===== src/rtl/hazard_scoreboard.sv =====
// Decode-stage hazard scoreboard: tracks in-flight destinations through an E/M/W shadow pipeline,
// produces the D-stage stall and forward selects, and owns the HI/LO multiply/divide busy counter.
module hazard_scoreboard #(
    parameter int unsigned MULT_CYC = 5,
    parameter int unsigned DIV_CYC  = 10
) (
    input  logic       clk,
    input  logic       reset,
    input  logic [4:0] d_rs,
    input  logic [4:0] d_rt,
    input  logic [1:0] d_tuse_rs,
    input  logic [1:0] d_tuse_rt,
    input  logic [4:0] d_dst,
    input  logic [1:0] d_tnew,
    input  logic       d_md_start,
    input  logic       d_md_div,
    input  logic       d_md_use,
    input  logic       flush,
    output logic       stall,
    output logic [1:0] fw_rs_sel,
    output logic [1:0] fw_rt_sel,
    output logic       md_busy
);

    localparam logic [3:0] MultLoad = 4'(MULT_CYC);
    localparam logic [3:0] DivLoad  = 4'(DIV_CYC);

    // Index 0 = E, 1 = M, 2 = W; the stage code used for forwarding is index + 1.
    logic [2:0] valid_q;
    logic [4:0] dst_q  [3];
    logic [1:0] tnew_q [3];
    logic [3:0] md_cnt_q;

    logic       rs_stall, rt_stall, md_stall;
    logic [1:0] rs_sel, rt_sel;

    function automatic logic [1:0] sat_dec(input logic [1:0] t);
        return (t == 2'd0) ? 2'd0 : t - 2'd1;
    endfunction

    // Returns {stall, forward select} for one source operand.
    function automatic logic [2:0] resolve(input logic [4:0] src, input logic [1:0] tuse,
                                           input logic [2:0] v, input logic [4:0] dst [3],
                                           input logic [1:0] tnew [3]);
        logic       hit;
        logic [1:0] t;
        logic [1:0] code;
        hit  = 1'b0;
        t    = 2'd0;
        code = 2'd0;
        // Walk W -> E so the nearest matching stage overrides older ones.
        for (int i = 2; i >= 0; i--) begin
            if (v[i] && dst[i] == src) begin
                hit  = 1'b1;
                t    = tnew[i];
                code = 2'(i + 1);
            end
        end
        if (tuse == 2'd3 || src == 5'd0 || !hit) begin
            return 3'b000;
        end
        return {t > tuse, (t == 2'd0) ? code : 2'd0};
    endfunction

    always_comb begin
        {rs_stall, rs_sel} = resolve(d_rs, d_tuse_rs, valid_q, dst_q, tnew_q);
        {rt_stall, rt_sel} = resolve(d_rt, d_tuse_rt, valid_q, dst_q, tnew_q);
        md_busy   = (md_cnt_q != 4'd0);
        md_stall  = d_md_use && md_busy;
        stall     = rs_stall | rt_stall | md_stall;
        fw_rs_sel = rs_sel;
        fw_rt_sel = rt_sel;
    end

    always_ff @(posedge clk) begin
        if (!reset || flush) begin
            valid_q  <= 3'b000;
            md_cnt_q <= 4'd0;
            for (int i = 0; i < 3; i++) begin
                dst_q[i]  <= 5'd0;
                tnew_q[i] <= 2'd0;
            end
        end else begin
            valid_q[2] <= valid_q[1];
            dst_q[2]   <= dst_q[1];
            tnew_q[2]  <= sat_dec(tnew_q[1]);
            valid_q[1] <= valid_q[0];
            dst_q[1]   <= dst_q[0];
            tnew_q[1]  <= sat_dec(tnew_q[0]);
            // A stalled D instruction leaves a bubble in E.
            valid_q[0] <= !stall;
            dst_q[0]   <= stall ? 5'd0 : d_dst;
            tnew_q[0]  <= stall ? 2'd0 : d_tnew;
            if (!stall && d_md_start) begin
                md_cnt_q <= d_md_div ? DivLoad : MultLoad;
            end else if (md_cnt_q != 4'd0) begin
                md_cnt_q <= md_cnt_q - 4'd1;
            end
        end
    end

endmodule


===== config.mk =====
export PLATFORM = asap7
export DESIGN_NAME = hazard_scoreboard
export DESIGN_NICKNAME = d
export VERILOG_FILES = /design/src/rtl/hazard_scoreboard.sv
export SDC_FILE = /design/constraint.sdc
export NUM_CORES = 1
export LEC_CHECK = 0
export ABC_AREA = 1
export ABC_CLOCK_PERIOD_IN_PS = 275
export BUFFER_PORTS_ARGS = -buffer_cell BUFx2_ASAP7_75t_R
export CORE_MARGIN = 1
export CORE_UTILIZATION = 55
export CORNER = BC
export DETAILED_ROUTE_END_ITERATION = 16
export PLACE_DENSITY = 0.77
export SYNTH_ARGS = -nofsm -noshare
export SYNTH_HDL_FRONTEND = slang
export SYNTH_SLANG_ARGS = --single-unit

===== constraint.sdc =====
# times in ps, capacitances in fF
create_clock -name clk -period 275 [get_ports clk]
set_input_delay 55 -clock clk [delete_from_list [all_inputs] [get_ports clk]]
set_output_delay 55 -clock clk [all_outputs]
set_load 5 [all_outputs]

===== asap7_excerpts/config.mk =====
# Excerpt of asap7/config.mk
# A value set with ?= is a default, which the design's own settings replace.
export DONT_USE_CELLS          = *x1p*_ASAP7* *xp*_ASAP7*
export DONT_USE_CELLS          += SDF* ICG*
export PLACE_DENSITY ?= 0.60
export MIN_ROUTING_LAYER       ?= M2
export MIN_CLK_ROUTING_LAYER   ?= M4
export MAX_ROUTING_LAYER       ?= M7

===== asap7_excerpts/tech.lef =====
# Excerpt of asap7/lef/asap7_tech_1x_201209.lef
LAYER M2
  TYPE ROUTING ;
  DIRECTION HORIZONTAL ;
  WIDTH 0.018 ;
  PITCH 0.045 0.036 ;
END M2
LAYER M3
  TYPE ROUTING ;
  DIRECTION VERTICAL ;
  PITCH 0.036 ;
  WIDTH 0.018 ;
END M3
LAYER M4
  TYPE ROUTING ;
  DIRECTION HORIZONTAL ;
  PITCH 0.048 ;
  WIDTH 0.024 ;
END M4
LAYER M5
  TYPE ROUTING ;
  DIRECTION VERTICAL ;
  PITCH 0.048 ;
  WIDTH 0.024 ;
END M5
LAYER M6
  TYPE ROUTING ;
  DIRECTION HORIZONTAL ;
  PITCH 0.064 ;
  WIDTH 0.032 ;
END M6
LAYER M7
  TYPE ROUTING ;
  DIRECTION VERTICAL ;
  PITCH 0.064 ;
  WIDTH 0.032 ;
  TYPE ROUTING ;
  DIRECTION VERTICAL ;
END M7
# Excerpt of asap7/lef/asap7sc7p5t_28_R_1x_220121a.lef
SITE asap7sc7p5t
  CLASS CORE ;
  SIZE 0.054 BY 0.270 ;
END asap7sc7p5t

===== asap7_excerpts/setRC.tcl =====
# Excerpt of asap7/setRC.tcl
# kohm/um and fF/um, for estimates until the routed wires are extracted.
set_layer_rc -layer M2 -resistance 4.62311E-02 -capacitance 1.84542E-01
set_layer_rc -layer M3 -resistance 3.63251E-02 -capacitance 1.53955E-01
set_layer_rc -layer M4 -resistance 2.03083E-02 -capacitance 1.89434E-01
set_layer_rc -layer M5 -resistance 1.93005E-02 -capacitance 1.71593E-01
set_layer_rc -layer M6 -resistance 1.18619E-02 -capacitance 1.76146E-01
set_layer_rc -layer M7 -resistance 1.25311E-02 -capacitance 1.47030E-01
set_wire_rc -signal -resistance 3.23151E-02 -capacitance 1.73323E-01
set_wire_rc -clock -resistance 5.13971E-02 -capacitance 1.44549E-01

===== asap7_excerpts/cells.lib =====
/* Parts of the Liberty data used for synthesis and timing (excerpt, values as in the source).
   Cells: for some kinds of gate, the type with the most instances after synthesis (run 1). It also
   covers part of the worst setup path after layout (run 1). Delay tables are given for some arcs of
   that path, cut to the rows and columns near its slews and loads. Where several tables fit an
   arc's edges, the slowest sets its delay; tables that set no delay on this path are left out.
   Units and nominal conditions, the same in each file, are given once. Everything else is left out.
   */
/* asap7/lib/NLDM/asap7sc7p5t_AO_RVT_FF_nldm_211120.lib.gz */
library (asap7sc7p5t_AO_RVT_FF_nldm_211120) {
  delay_model : table_lookup;
  capacitive_load_unit (1,ff);
  leakage_power_unit : "1pW";
  time_unit : "1ps";
  voltage_unit : "1V";
  nom_temperature : 0;
  nom_voltage : 0.77;
  operating_conditions (PVT_0P77V_0C) {
    process : 1;
    temperature : 0;
    voltage : 0.77;
  }
  lu_table_template (delay_template_7x7_x1) {
    variable_1 : input_net_transition;
    variable_2 : total_output_net_capacitance;
  }
  cell (AOI21x1_ASAP7_75t_R) {
    area : 0.11664;
    pin (Y) {
      direction : output;
      function : "(!A1 * !B) + (!A2 * !B)";
      max_capacitance : 23.04;
      timing () {
        related_pin : "B";
        timing_sense : negative_unate;
        timing_type : combinational;
        when : "(A1 * !A2)";
        cell_rise (delay_template_7x7_x1) {
          index_1 ("5, 10");
          index_2 ("1.44, 2.88");
          values ( \
            "9.47029, 13.229", \
            "10.9626, 14.6989" \
          );
        }
      }
    }
    pin (A1) {
      direction : input;
      capacitance : 1.23979;
    }
    pin (A2) {
      direction : input;
      capacitance : 1.08977;
    }
    pin (B) {
      direction : input;
      capacitance : 1.24162;
    }
  }
}
/* asap7/lib/NLDM/asap7sc7p5t_INVBUF_RVT_FF_nldm_220122.lib.gz */
library (asap7sc7p5t_INVBUF_RVT_FF_nldm_211120) {
  lu_table_template (delay_template_7x7_x1) {
    variable_1 : input_net_transition;
    variable_2 : total_output_net_capacitance;
  }
  cell (BUFx3_ASAP7_75t_R) {
    area : 0.08748;
    pin (Y) {
      direction : output;
      function : "A";
      max_capacitance : 92.16;
      timing () {
        related_pin : "A";
        timing_sense : positive_unate;
        timing_type : combinational;
        cell_rise (delay_template_7x7_x1) {
          index_1 ("10, 20");
          index_2 ("2.88, 5.76");
          values ( \
            "14.7776, 17.6644", \
            "17.495, 20.3944" \
          );
        }
      }
    }
    pin (A) {
      direction : input;
      capacitance : 0.693513;
    }
  }
  cell (INVx1_ASAP7_75t_R) {
    area : 0.04374;
    leakage_power () {
      value : 32.6162;
    }
    pin (Y) {
      direction : output;
      function : "!A";
      max_capacitance : 46.08;
    }
    pin (A) {
      direction : input;
      capacitance : 0.683716;
    }
  }
}
/* asap7/lib/NLDM/asap7sc7p5t_SIMPLE_RVT_FF_nldm_211120.lib.gz */
library (asap7sc7p5t_SIMPLE_RVT_FF_nldm_250407) {
  lu_table_template (delay_template_7x7) {
    variable_1 : input_net_transition;
    variable_2 : total_output_net_capacitance;
  }
  cell (AND2x4_ASAP7_75t_R) {
    area : 0.1458;
    pin (Y) {
      direction : output;
      function : "(A * B)";
      max_capacitance : 184.32;
      timing () {
        related_pin : "B";
        timing_sense : positive_unate;
        timing_type : combinational;
        cell_fall (delay_template_7x7) {
          index_1 ("20, 40");
          index_2 ("2.88, 5.76, 11.52");
          values ( \
            "18.1853, 20.4022, 24.2237", \
            "22.8465, 25.1844, 29.1194" \
          );
        }
      }
    }
    pin (A) {
      direction : input;
      capacitance : 1.12829;
    }
    pin (B) {
      direction : input;
      capacitance : 1.0873;
    }
  }
  cell (NAND2x1_ASAP7_75t_R) {
    area : 0.08748;
    pin (Y) {
      direction : output;
      function : "(!A) + (!B)";
      max_capacitance : 46.08;
      timing () {
        related_pin : "A";
        timing_sense : negative_unate;
        timing_type : combinational;
        cell_fall (delay_template_7x7) {
          index_1 ("10, 20, 40");
          index_2 ("0.72, 1.44");
          values ( \
            "6.52672, 8.19198", \
            "7.63134, 9.55224", \
            "8.94421, 11.3913" \
          );
        }
      }
    }
    pin (A) {
      direction : input;
      capacitance : 1.07898;
    }
    pin (B) {
      direction : input;
      capacitance : 1.08055;
    }
  }
  cell (NOR2x1_ASAP7_75t_R) {
    area : 0.08748;
    cell_leakage_power : 45.8729;
    leakage_power () {
      value : 45.8729;
    }
    pin (Y) {
      direction : output;
      function : "(!A * !B)";
      max_capacitance : 46.08;
    }
    pin (A) {
      direction : input;
      capacitance : 1.08944;
    }
    pin (B) {
      direction : input;
      capacitance : 1.10419;
    }
  }
  cell (NOR2x2_ASAP7_75t_R) {
    area : 0.1458;
    pin (Y) {
      direction : output;
      function : "(!A * !B)";
      max_capacitance : 92.16;
      timing () {
        related_pin : "A";
        timing_sense : negative_unate;
        timing_type : combinational;
        cell_fall (delay_template_7x7) {
          index_1 ("20, 40");
          index_2 ("2.88, 5.76, 11.52");
          values ( \
            "13.02, 16.8879, 23.7455", \
            "16.8085, 21.8272, 29.9906" \
          );
        }
      }
    }
    pin (A) {
      direction : input;
      capacitance : 2.10831;
    }
    pin (B) {
      direction : input;
      capacitance : 2.22658;
    }
  }
  cell (XOR2x2_ASAP7_75t_R) {
    area : 0.16038;
    cell_leakage_power : 157.72;
    leakage_power () {
      value : 157.72;
    }
    pin (Y) {
      direction : output;
      function : "(A * !B) + (!A * B)";
      max_capacitance : 92.16;
      timing () {
        related_pin : "B";
        timing_sense : non_unate;
        timing_type : combinational;
        cell_fall (delay_template_7x7) {
          index_1 ("20, 40");
          index_2 ("1.44, 2.88");
          values ( \
            "22.293, 24.8665", \
            "26.215, 28.8467" \
          );
        }
      }
    }
    pin (A) {
      direction : input;
      capacitance : 0.995826;
    }
    pin (B) {
      direction : input;
      capacitance : 1.08174;
    }
  }
}
/* asap7/lib/NLDM/asap7sc7p5t_SEQ_RVT_FF_nldm_220123.lib */
library (asap7sc7p5t_SEQ_RVT_FF_nldm_220123) {
  cell (DFFHQNx1_ASAP7_75t_R) {
    area : 0.2916;
    leakage_power () {
      value : 150.698;
    }
    pin (QN) {
      direction : output;
      function : "IQN";
      max_capacitance : 46.08;
    }
    pin (CLK) {
      direction : input;
      capacitance : 0.52201;
    }
    pin (D) {
      direction : input;
      capacitance : 0.62135;
    }
    ff (IQN,IQNN) {
      clocked_on : "CLK";
      next_state : "!D";
    }
  }
}

---- The excerpt's cells in the synthesized netlist (run 1) ----
cells by type
  cell type         number  total area (µm²)
  NOR2x1            32      2.799
  INVx1             31      1.356
  DFFHQNx1          28      8.165
  XOR2x2            28      4.491
  NAND2x1           19      1.662
  AOI21x1           11      1.283
  NOR2x2            6       0.875
  AND2x4            1       0.146
  other types (18)  76      8.821
  total             232     29.597

---- Worst setup path after layout (run 1), arc by arc ----
Extracted parasitics: loads include the wires, and delays are computed at the effective capacitance, not at the whole load.
launch
  path kind ............................... flip-flop to output port
  launch clock arrival .................... 39.9 ps
arcs
  cell type  arc      edge in and out  wire delay to the input (ps)  input transition (ps)  load capacitance (fF)  cell delay (ps)
  DFFHQNx1   CLK->QN  rise->rise       0.0                           37.3                   2.91                   49.9
  XOR2x2     B->Y     rise->fall       0.2                           26.3                   1.69                   23.9
  NAND3x1    C->Y     fall->rise       0.2                           9.4                    2.27                   16.6
  NOR2x2     A->Y     rise->fall       0.2                           23.2                   7.94                   19.8
  AND2x4     B->Y     fall->fall       1.1                           27.8                   2.15                   19.4
  AOI21x1    B->Y     fall->rise       0.2                           6.7                    2.07                   11.6
  NAND2x1    A->Y     rise->fall       0.2                           17.8                   1.43                   9.2
  NAND2x1    A->Y     fall->rise       0.2                           11.2                   1.38                   11.6
  AOI21x1    A1->Y    rise->fall       0.1                           13.9                   2.21                   11.7
  NAND2x1    B->Y     fall->rise       0.4                           15.8                   1.51                   11.8
  BUFx3      A->Y     rise->rise       0.1                           15.3                   5.31                   18.3
at the end point
  arrival ................................. 247.3 ps
  data required time ...................... 220.0 ps
  setup slack ............................. -27.3 ps

==> flow_summary.yaml, run 1 <==
timing:
  setup_viol: 5
  finalHoldViolations: 0
  worst_pin_slew_ps: 100
  period_minus_slack_ps: 302
  fin_hold_ws_ps: 21.0
  max_slew_margin_pct: 68.6
  rsz0062_at_grt: "true"
  fin_ws_ps: -27.3
  final_max_slew_viol_count: 0
  skew_ps: 4.20
  timing.final.crit_share_pct: 110
  final.setup.tns_ps: -119
  fmaxAchievable_ghz: 3.31
hold_path:
  hold_start: "d_dst[1]"
  hold_path.class: "input pin to register"
  hold_depth: 2
cells_and_area:
  multi_input_area_um2: 20.3
  area_growth_syn_to_layout_pct: 25.9
  drive_above_1_share_pct: 46.5
  final_util_pct: 72.8
  final_cell_mix: "35 x BUFx3, 30 x NOR2x1, 30 x BUFx2, 29 x INVx1"
  fill_cells: 275
  fin_nets: 325
  fin_cells: 349
  seqCellArea_um2: 8.16
  final_common_cell: "BUFx3"
  n_antenna_cell: 0
  finalInstanceArea_um2: 37.3
global_routing:
  grt_use_total_pct: 7.70
  grt_max_degree: 17
  gr-total-overflow: 0
  grt_pass1_wl_um: 868
  first_global_vias: 2077
clock_network:
  clock-root-buffer: "BUFx2"
  cts_buffer_depth: 2
  cts-buffers-inserted: 3
  cts_tree: "done"
  clkTransAtPathRegs_ps: 37
  cts.sinks: 28
  htree_levels: 1
  clk_latency_ps: 40
logic_synthesis:
  syn-cell-area_um2: 29.6
  async_reset_ff_share_pct: 0
  synth_cell_type_count: 26
  avgSynthCellArea_um2: 0.128
  ys_ff_latch: 28
  syn_nets: 259
  synth_cells: 232
  yosysTopAreaCellShare_pct: 27.6
  ys_warn_count: 1
  synth_area_leader_cell: "DFFHQNx1"
  synth_area_leaders: "DFFHQNx1 28%, XOR2x2 15%, NOR2x1 9.5%"
  synthFlopType: "DFFHQNx1"
  synth-seq-area-share_pct: 27.6
drt:
  avgViaCountPerCell: 5.80
  drt-initial-drc-count: 29
  wirelength_um: 505
  ant_nets: 0
  wl_per_cell_um: 1.45
  firstDrtPassIters: 4
  vias: 2025
  drc: 0
critical_path:
  critPathKind: "register to primary output"
  r2r_cells: 14
  cp-end-kind: "primary output"
  worstSetupStartpointType: "register"
  reg2reg_from: "dst_q[7]"
  worstSetupStartpoint: "dst_q[11]"
  cp.required_ps: 220
  worstPathArrival_ps: 247
  cp_max_fo: 6
placement:
  hpwl_um: 418
  dpl_cell_area_um2: 34.6
  portBuffers: 32
  place_ws_ps: -19.0
  gp_congestion: 0.516
  place_inst: 330
die:
  core_area_um2: 51.2
  fp.dieArea_um2: 87.1
  fp.dieH_um: 9.34
  start_util_pct: 57.8
  fp.dieW_um: 9.34
  fp-row-count: 26
  num_io_pins: 33
power_and_ir_drop:
  ir_drop_v: 0.00262
  power.density_nw_per_um2: 8800
  total_power_mw: 0.328
  p_leak_nw: 26.5
job:
  max_cap_violations: 0
run_status:
  status: "finished, violations left"
  violations: "setup timing"
[routing by layer]
metal	track usage (%)	routed length, um	up-vias	part of all wire (%)
M1	-	-	852	-
M2	16.7	195	1072	39
M3	16.0	250	76	50
M4	1.83	33	25	6.5
M5	2.79	24	0	4.8
M6	0	0	0	0
M7	0	0	-	0
[power breakdown]
| group | switching [mW] | leakage, nW | total (mW) | internal [mW] |
|---|---|---|---|---|
| clock network | 0.0501 | 0.179 | 0.0675 | 0.0174 |
| registers | 0.00424 | 4.59 | 0.163 | 0.159 |
| logic | 0.0488 | 21.7 | 0.0970 | 0.0482 |
[timing repair]
item	CTS	global route
gates resized for setup	22	1
hold buffers	0	0
setup buffers	13	2
pin swaps	27	3
gates cloned	0	0
endpoints found under the setup margin	5	5
[area by class of cell]
class                           count  share of cell area [%]
Multi-Input combinational cell    165                    54.4
Sequential cell                    28                    21.9
Timing Repair Buffer               64                    14.3
Inverter                           36                    4.58
Tap cell                           52                    4.07
Clock buffer                        3                   0.587
Clock inverter                      1                   0.196
[sequential cells by signal (all words and copies together), names as in the netlist]
signal,cells
dst_q,15
tnew_q,6
md_cnt_q,4
valid_q,3
[synth_stat cells (2+ instances only)]
master     n
NOR2x1    32
INVx1     31
DFFHQNx1  28
XOR2x2    28
AND3x1    22
NAND2x1   19
OAI21x1   13
AOI21x1   11
NAND3x1    6
NOR2x2     6
AND2x2     4
INVx2      4
NAND2x2    4
OA21x2     4
XNOR2x2    4
NOR3x1     3
BUFx2      2
OR5x1      2
XOR2x1     2
[worst max-delay path, cell delays in order (launching register included)]
cell      delay [ps]
DFFHQNx1          50
XOR2x2            24
NAND3x1           17
NOR2x2            20
AND2x4            19
AOI21x1           12
NAND2x1            9
NAND2x1           12
AOI21x1           12
NAND2x1           12
BUFx3             18
[cell families after synthesis]
group | count (synthesis) | share of synthesized area [%]
AO/OA/AOI/OAI | 29 | 11.1
XOR/XNOR | 34 | 18.5
AND/OR/NAND/NOR | 102 | 36.2
buffers and inverters | 39 | 6.60
flip-flops | 28 | 27.6
[path summary, 6_finish.rpt]
| check | slack (ps) | endpoint |
|---|---|---|
| max | -27 | stall |
| min | 21 | dst_q[11] |
| max reg2reg | 16 | md_cnt_q[1] |
| min reg2reg | 46 | valid_q[1] |
(Power assumes the default switching activity.)
==> inputs of run 2 (changes only) <==
Settings changed: CORE_UTILIZATION 55 to 45, PLACE_DENSITY 0.77 to 0.66.
==> flow_summary.yaml, run 2 (synthesized netlist as in run 1, its figures left out) <==
critical_path:
  worstSetupStartpointType: "register"
  worstPathArrival_ps: 249
  critPathSlowestCell: "DFFHQNx1"
  slowest_delay_ps: 52
  cp.required_ps: 220
  reg2reg_from: "dst_q[4]"
  critPathMostFrequentCell: "NAND2x1"
  regToRegEndpoint: "md_cnt_q[0]"
  critPathKind: "register to primary output"
  crit_chain: "XNOR2x2, NOR2x2, NAND2x2, NOR2x2, NOR2x1, NAND2x1, NAND2x1, AOI21x1, AOI21x1, NAND2x1, BUFx3"
  r2r_cells: 13
  rrSetupSlack_ps: 15
  cp_max_fo: 3
  cp-end-kind: "primary output"
  worstSetupStartpoint: "dst_q[4]"
run_status:
  violations: "setup timing"
  status: "finished, violations left"
timing:
  final_max_slew_viol_count: 0
  period_minus_slack_ps: 304
  max_slew_margin_pct: 69.0
  rsz0062_at_grt: "true"
  setup_viol: 5
  worst_pin_slew_ps: 99.0
  final.setup.tns_ps: -122
  fin_ws_ps: -28.5
  skew_ps: 4.62
  finalHoldViolations: 0
  timing.final.crit_share_pct: 110
  fin_hold_ws_ps: 20.4
  fmaxAchievable_ghz: 3.29
die:
  fp.dieW_um: 10.1
  num_io_pins: 33
  fp.dieArea_um2: 102
  fp-row-count: 29
  core_area_um2: 63.0
  fp.dieH_um: 10.1
  start_util_pct: 47.0
power_and_ir_drop:
  p_seq_share_pct: 49.6
  pwr-share-clk_pct: 20.3
  ir_drop_v: 0.00259
  power_switching_share_pct: 31.4
  p_int_mw: 0.226
  p_leak_nw: 26.9
  comb_power_share_pct: 30.1
  power.density_nw_per_um2: 8670
  p_switching_mw: 0.103
placement:
  place_ws_ps: -19.8
  gp_congestion: 0.572
  portBuffers: 32
  dpl_cell_area_um2: 34.9
  hpwl_um: 446
global_routing:
  use_m2_pct: 14.0
  grt_pass1_wl_um: 870
  grt_use_total_pct: 6.82
  grtUsagem4_pct: 1.50
  use_m3_pct: 14.7
  gr-total-overflow: 0
  top_usage_layer: "M3"
  grt_max_degree: 17
  first_global_vias: 2079
cells_and_area:
  final_common_cell: "BUFx3"
  final_cell_mix: "40 x BUFx3, 30 x NOR2x1, 30 x BUFx2, 29 x INVx1, 28 x XOR2x2"
  top_regs: "dst_q x15, tnew_q x6, md_cnt_q x4"
  n_antenna_cell: 0
  drive_above_1_share_pct: 47.8
  finalInstanceArea_um2: 37.9
  largest_register: "dst_q"
  area_growth_syn_to_layout_pct: 28.2
  largest_reg_flops: 15
  fin_nets: 329
  fill_cells: 370
drt:
  firstDrtPassIters: 2
  ant_nets: 0
  vias: 2014
  drc: 0
  avgViaCountPerCell: 5.61
  wirelength_um: 532
  wl_per_cell_um: 1.48
  drt-initial-drc-count: 26
job:
  max_cap_violations: 0
hold_path:
  hold_depth: 2
  hold_path_end: "dst_q[10]"
  hold_start: "d_dst[0]"
  hold_path.class: "input pin to register"
clock_network:
  cts.sinks: 28
  clkTransAtPathRegs_ps: 38
  cts_tree: "done"
  clock-root-buffer: "BUFx2"
  htree_levels: 1
  hold_buffers: 0
  cts-buffers-inserted: 3
  cts_buffer_depth: 2
  clk_latency_ps: 40
## run 2: cell count changes in the layout (fill, tap and decap cells not counted)
cell | before | now
AND3x1 | 18 | 17
AND3x2 | 1 | 0
AND3x4 | 3 | 5
BUFx3 | 35 | 40
BUFx6f | 2 | 1
DFFHQNx1 | 28 | 27
DFFHQNx2 | 0 | 1
INVx2 | 5 | 6
INVx3 | 3 | 2
## run 2: how the worst max path moves through the flow
stage	endpoint	slack, ps
2_1_floorplan	stall	8
3_3_place_gp	stall	-18
3_5_place_dp	stall	-20
4_1_cts	fw_rs_sel[1]	-30
5_1_grt	stall	-39
6_report	stall	-29
## run 2: critical path, delay by kind of cell, from the launching register on
family,cells,cell delay (ps)
DFF,1,52
AOI/OAI and AO/OA,2,27
and+or+nand+nor,7,79
xor gates and xnor gates,1,30
buffers and inverters,1,19
## run 2: cell type report
type / instances / area, um^2 / area share (%)
timing repair buffer: 68 / 5.61 / 14.8
clock inverter: 1 / 0.0729 / 0.192
multi-input combinational: 165 / 20.5 / 54.0
sequential: 28 / 8.18 / 21.6
clock buffer: 3 / 0.219 / 0.576
inverter: 36 / 1.69 / 4.46
tap: 58 / 1.69 / 4.46
## run 2: routing by layer
| layer | wire [um] | up-vias |
|---|---|---|
| M4 | 26 | 31 |
| M2 | 204 | 1050 |
| M7 | 0 | - |
| M5 | 33 | 0 |
| M1 | - | 859 |
| M6 | 0 | 0 |
| M3 | 267 | 74 |
## run 2: power groups by stage
| stage | registers, mW | clock network, mW | logic (mW) |
|---|---|---|---|
| 2_1_floorplan | 0.169 | 0 | 0.0682 |
| 3_3_place_gp | 0.169 | 0 | 0.0907 |
| 3_5_place_dp | 0.169 | 0 | 0.0912 |
| 4_1_cts | 0.163 | 0.0683 | 0.0968 |
| 5_1_grt | 0.164 | 0.0714 | 0.103 |
| 6_report | 0.163 | 0.0668 | 0.0989 |
## run 2: timing repair
action / CTS / global route
setup endpoints to repair: 5 / 5
setup buffers: 13 / 5
cloned: 0 / 0
pin swaps: 24 / 30
gates resized for setup: 17 / 6
## run 2: stage by stage
step | instances | utilization (%) | total power, mW
final | 359 | 60.2 | 0.329
after global routing | 359 | 60.2 | 0.338
after CTS | 354 | 58.9 | 0.328
after detailed placement | 337 | 55.4 | 0.260
after global placement | 337 | 55.4 | 0.260
after floorplan | 232 | - | 0.237
==> inputs of run 3 (changes only) <==
Settings changed: ABC_CLOCK_PERIOD_IN_PS 275 to 310, CORE_ASPECT_RATIO set to 1.25, MAX_ROUTING_LAYER set to M5.
Clock period 275 ps to 310 ps, I/O delays scaled along.
==> flow_summary.yaml, run 3 (synthesized netlist as in run 1, its figures left out) <==
run_status:
  status: "finished, violations left"
  violations: "setup timing"
clock_network:
  cts_tree: "done"
  cts-buffers-inserted: 3
  htree_levels: 1
  cts_buffer_depth: 2
  clkTransAtPathRegs_ps: 38
  cts.sinks: 28
  clock-root-buffer: "BUFx2"
  clk_latency_ps: 40
  hold_buffers: 0
hold_path:
  hold_path_end: "dst_q[10]"
  hold_depth: 2
  hold_path.class: "input pin to register"
  hold_start: "d_dst[0]"
power_and_ir_drop:
  p_leak_nw: 25.7
  ir_drop_v: 0.00229
  power.density_nw_per_um2: 7780
  total_power_mw: 0.288
timing:
  skew_ps: 4.58
  finalHoldViolations: 0
  worst_pin_slew_ps: 100
  setup_viol: 1
  rsz0062_at_grt: "true"
  final_max_slew_viol_count: 0
  final.setup.tns_ps: -0.0681
  max_slew_margin_pct: 68.6
  fin_ws_ps: -0.0681
  period_minus_slack_ps: 310
  timing.final.crit_share_pct: 100
  fmaxAchievable_ghz: 3.23
die:
  fp.dieArea_um2: 102
  core_area_um2: 64.0
  fp-row-count: 33
  fp.dieH_um: 11.1
  start_util_pct: 46.3
  num_io_pins: 33
  fp.dieW_um: 9.25
critical_path:
  worstPathArrival_ps: 248
  cp_max_fo: 6
  critPathSlowestCell: "DFFHQNx1"
  worstSetupStartpointType: "register"
  slowest_delay_ps: 50
  regToRegEndpoint: "md_cnt_q[1]"
  critPathMostFrequentCell: "NAND2x1"
  cp.required_ps: 248
  cp-end-kind: "primary output"
  rrSetupSlack_ps: 50
  crit_chain: "XOR2x2, NAND3x1, NOR2x2, AND2x4, AOI21x1, NAND2x1, NAND2x1, AOI21x1, NAND2x1, BUFx3"
  reg2reg_from: "dst_q[14]"
  critPathKind: "register to primary output"
  r2r_cells: 15
drt:
  wl_per_cell_um: 1.47
  drc: 0
  wl_m3_um: 279
  wirelength_um: 522
  vias: 1969
  wl_m2_um: 203
  ant_nets: 0
  drt-initial-drc-count: 16
  avgViaCountPerCell: 5.53
  firstDrtPassIters: 3
  routed-wl-m4_um: 17
  routed.top_layer: "M5"
placement:
  hpwl_um: 436
  gp_congestion: 0.597
  portBuffers: 32
  place_ws_ps: -0.113
cells_and_area:
  fin_nets: 318
  n_antenna_cell: 0
  final_cell_mix: "31 x NOR2x1, 30 x INVx1, 30 x BUFx2"
  largest_reg_flops: 15
  area_growth_syn_to_layout_pct: 24.9
  top_regs: "dst_q x15, tnew_q x6, md_cnt_q x4"
  fill_cells: 388
  final_util_pct: 57.8
  largest_register: "dst_q"
  final_common_cell: "NOR2x1"
  drive_above_1_share_pct: 44.5
global_routing:
  first_global_vias: 2025
  grt_use_total_pct: 8.59
  grt_pass1_wl_um: 881
  gr-total-overflow: 0
  grt_max_degree: 17
job:
  max_cap_violations: 0
==> run 3: layer usage <==
metal | track usage, % | vias up
M2 | 13.3 | 1037
M3 | 15.3 | 67
M5 | 1.85 | 0
M6 | - | 0
M4 | 1.19 | 27
M7 | - | -
M1 | - | 838
==> run 3: how the worst max path moves through the flow <==
stage / cells past startpoint / to / slack, ps / start
6_report: 10 / stall / -0.07 / dst_q[13]
5_1_grt: 11 / stall / -11 / dst_q[9]
4_1_cts: 11 / stall / -4 / dst_q[9]
3_5_place_dp: 11 / stall / -0.1 / d_rt[0]
3_3_place_gp: 11 / stall / 1 / d_rt[0]
2_1_floorplan: 10 / stall / 29 / d_rt[0]
==> run 3: cell type report <==
cell class                      count  area, um^2  area share [%]
Clock inverter                      1      0.0729           0.197
Multi-Input combinational cell    165        20.2            54.6
Inverter                           36        1.68            4.54
Clock buffer                        3       0.219           0.592
Sequential cell                    28        8.16            22.1
Tap cell                           66        1.92            5.21
Timing Repair Buffer               57        4.71            12.7
==> run 3: what timing repair did <==
action                     4_1_cts  5_1_grt
pin swaps                       18       12
resized for setup               13        4
setup buffers                   16        5
setup endpoints to repair        3        5
==> run 3: through the flow <==
step	hold slack [ps]	std cells	cell area (um^2)
final	28.2	356	37.0
after detailed placement	42.5	331	33.9
after floorplan	39.5	232	29.6
after global routing	26.9	356	37.0
after global placement	41.5	331	33.9
after CTS	28.7	351	36.4
==> run 3: power by group <==
part | switching (mW) | total [mW] | leakage (nW) | internal [mW]
clock | 0.0438 | 0.0592 | 0.179 | 0.0154
sequential | 0.00364 | 0.145 | 4.59 | 0.141
combinational | 0.0427 | 0.0839 | 20.9 | 0.0412
total | 0.0901 | 0.288 | 25.7 | 0.197
==> run 3: worst max-delay path: cells and delay by family (launching register included) <==
| family | cells | cell delay [ps] |
|---|---|---|
| simple gates | 6 | 86 |
| flops | 1 | 50 |
| xor+xnor | 1 | 25 |
| compound gates | 2 | 24 |
| buf+inv | 1 | 19 |
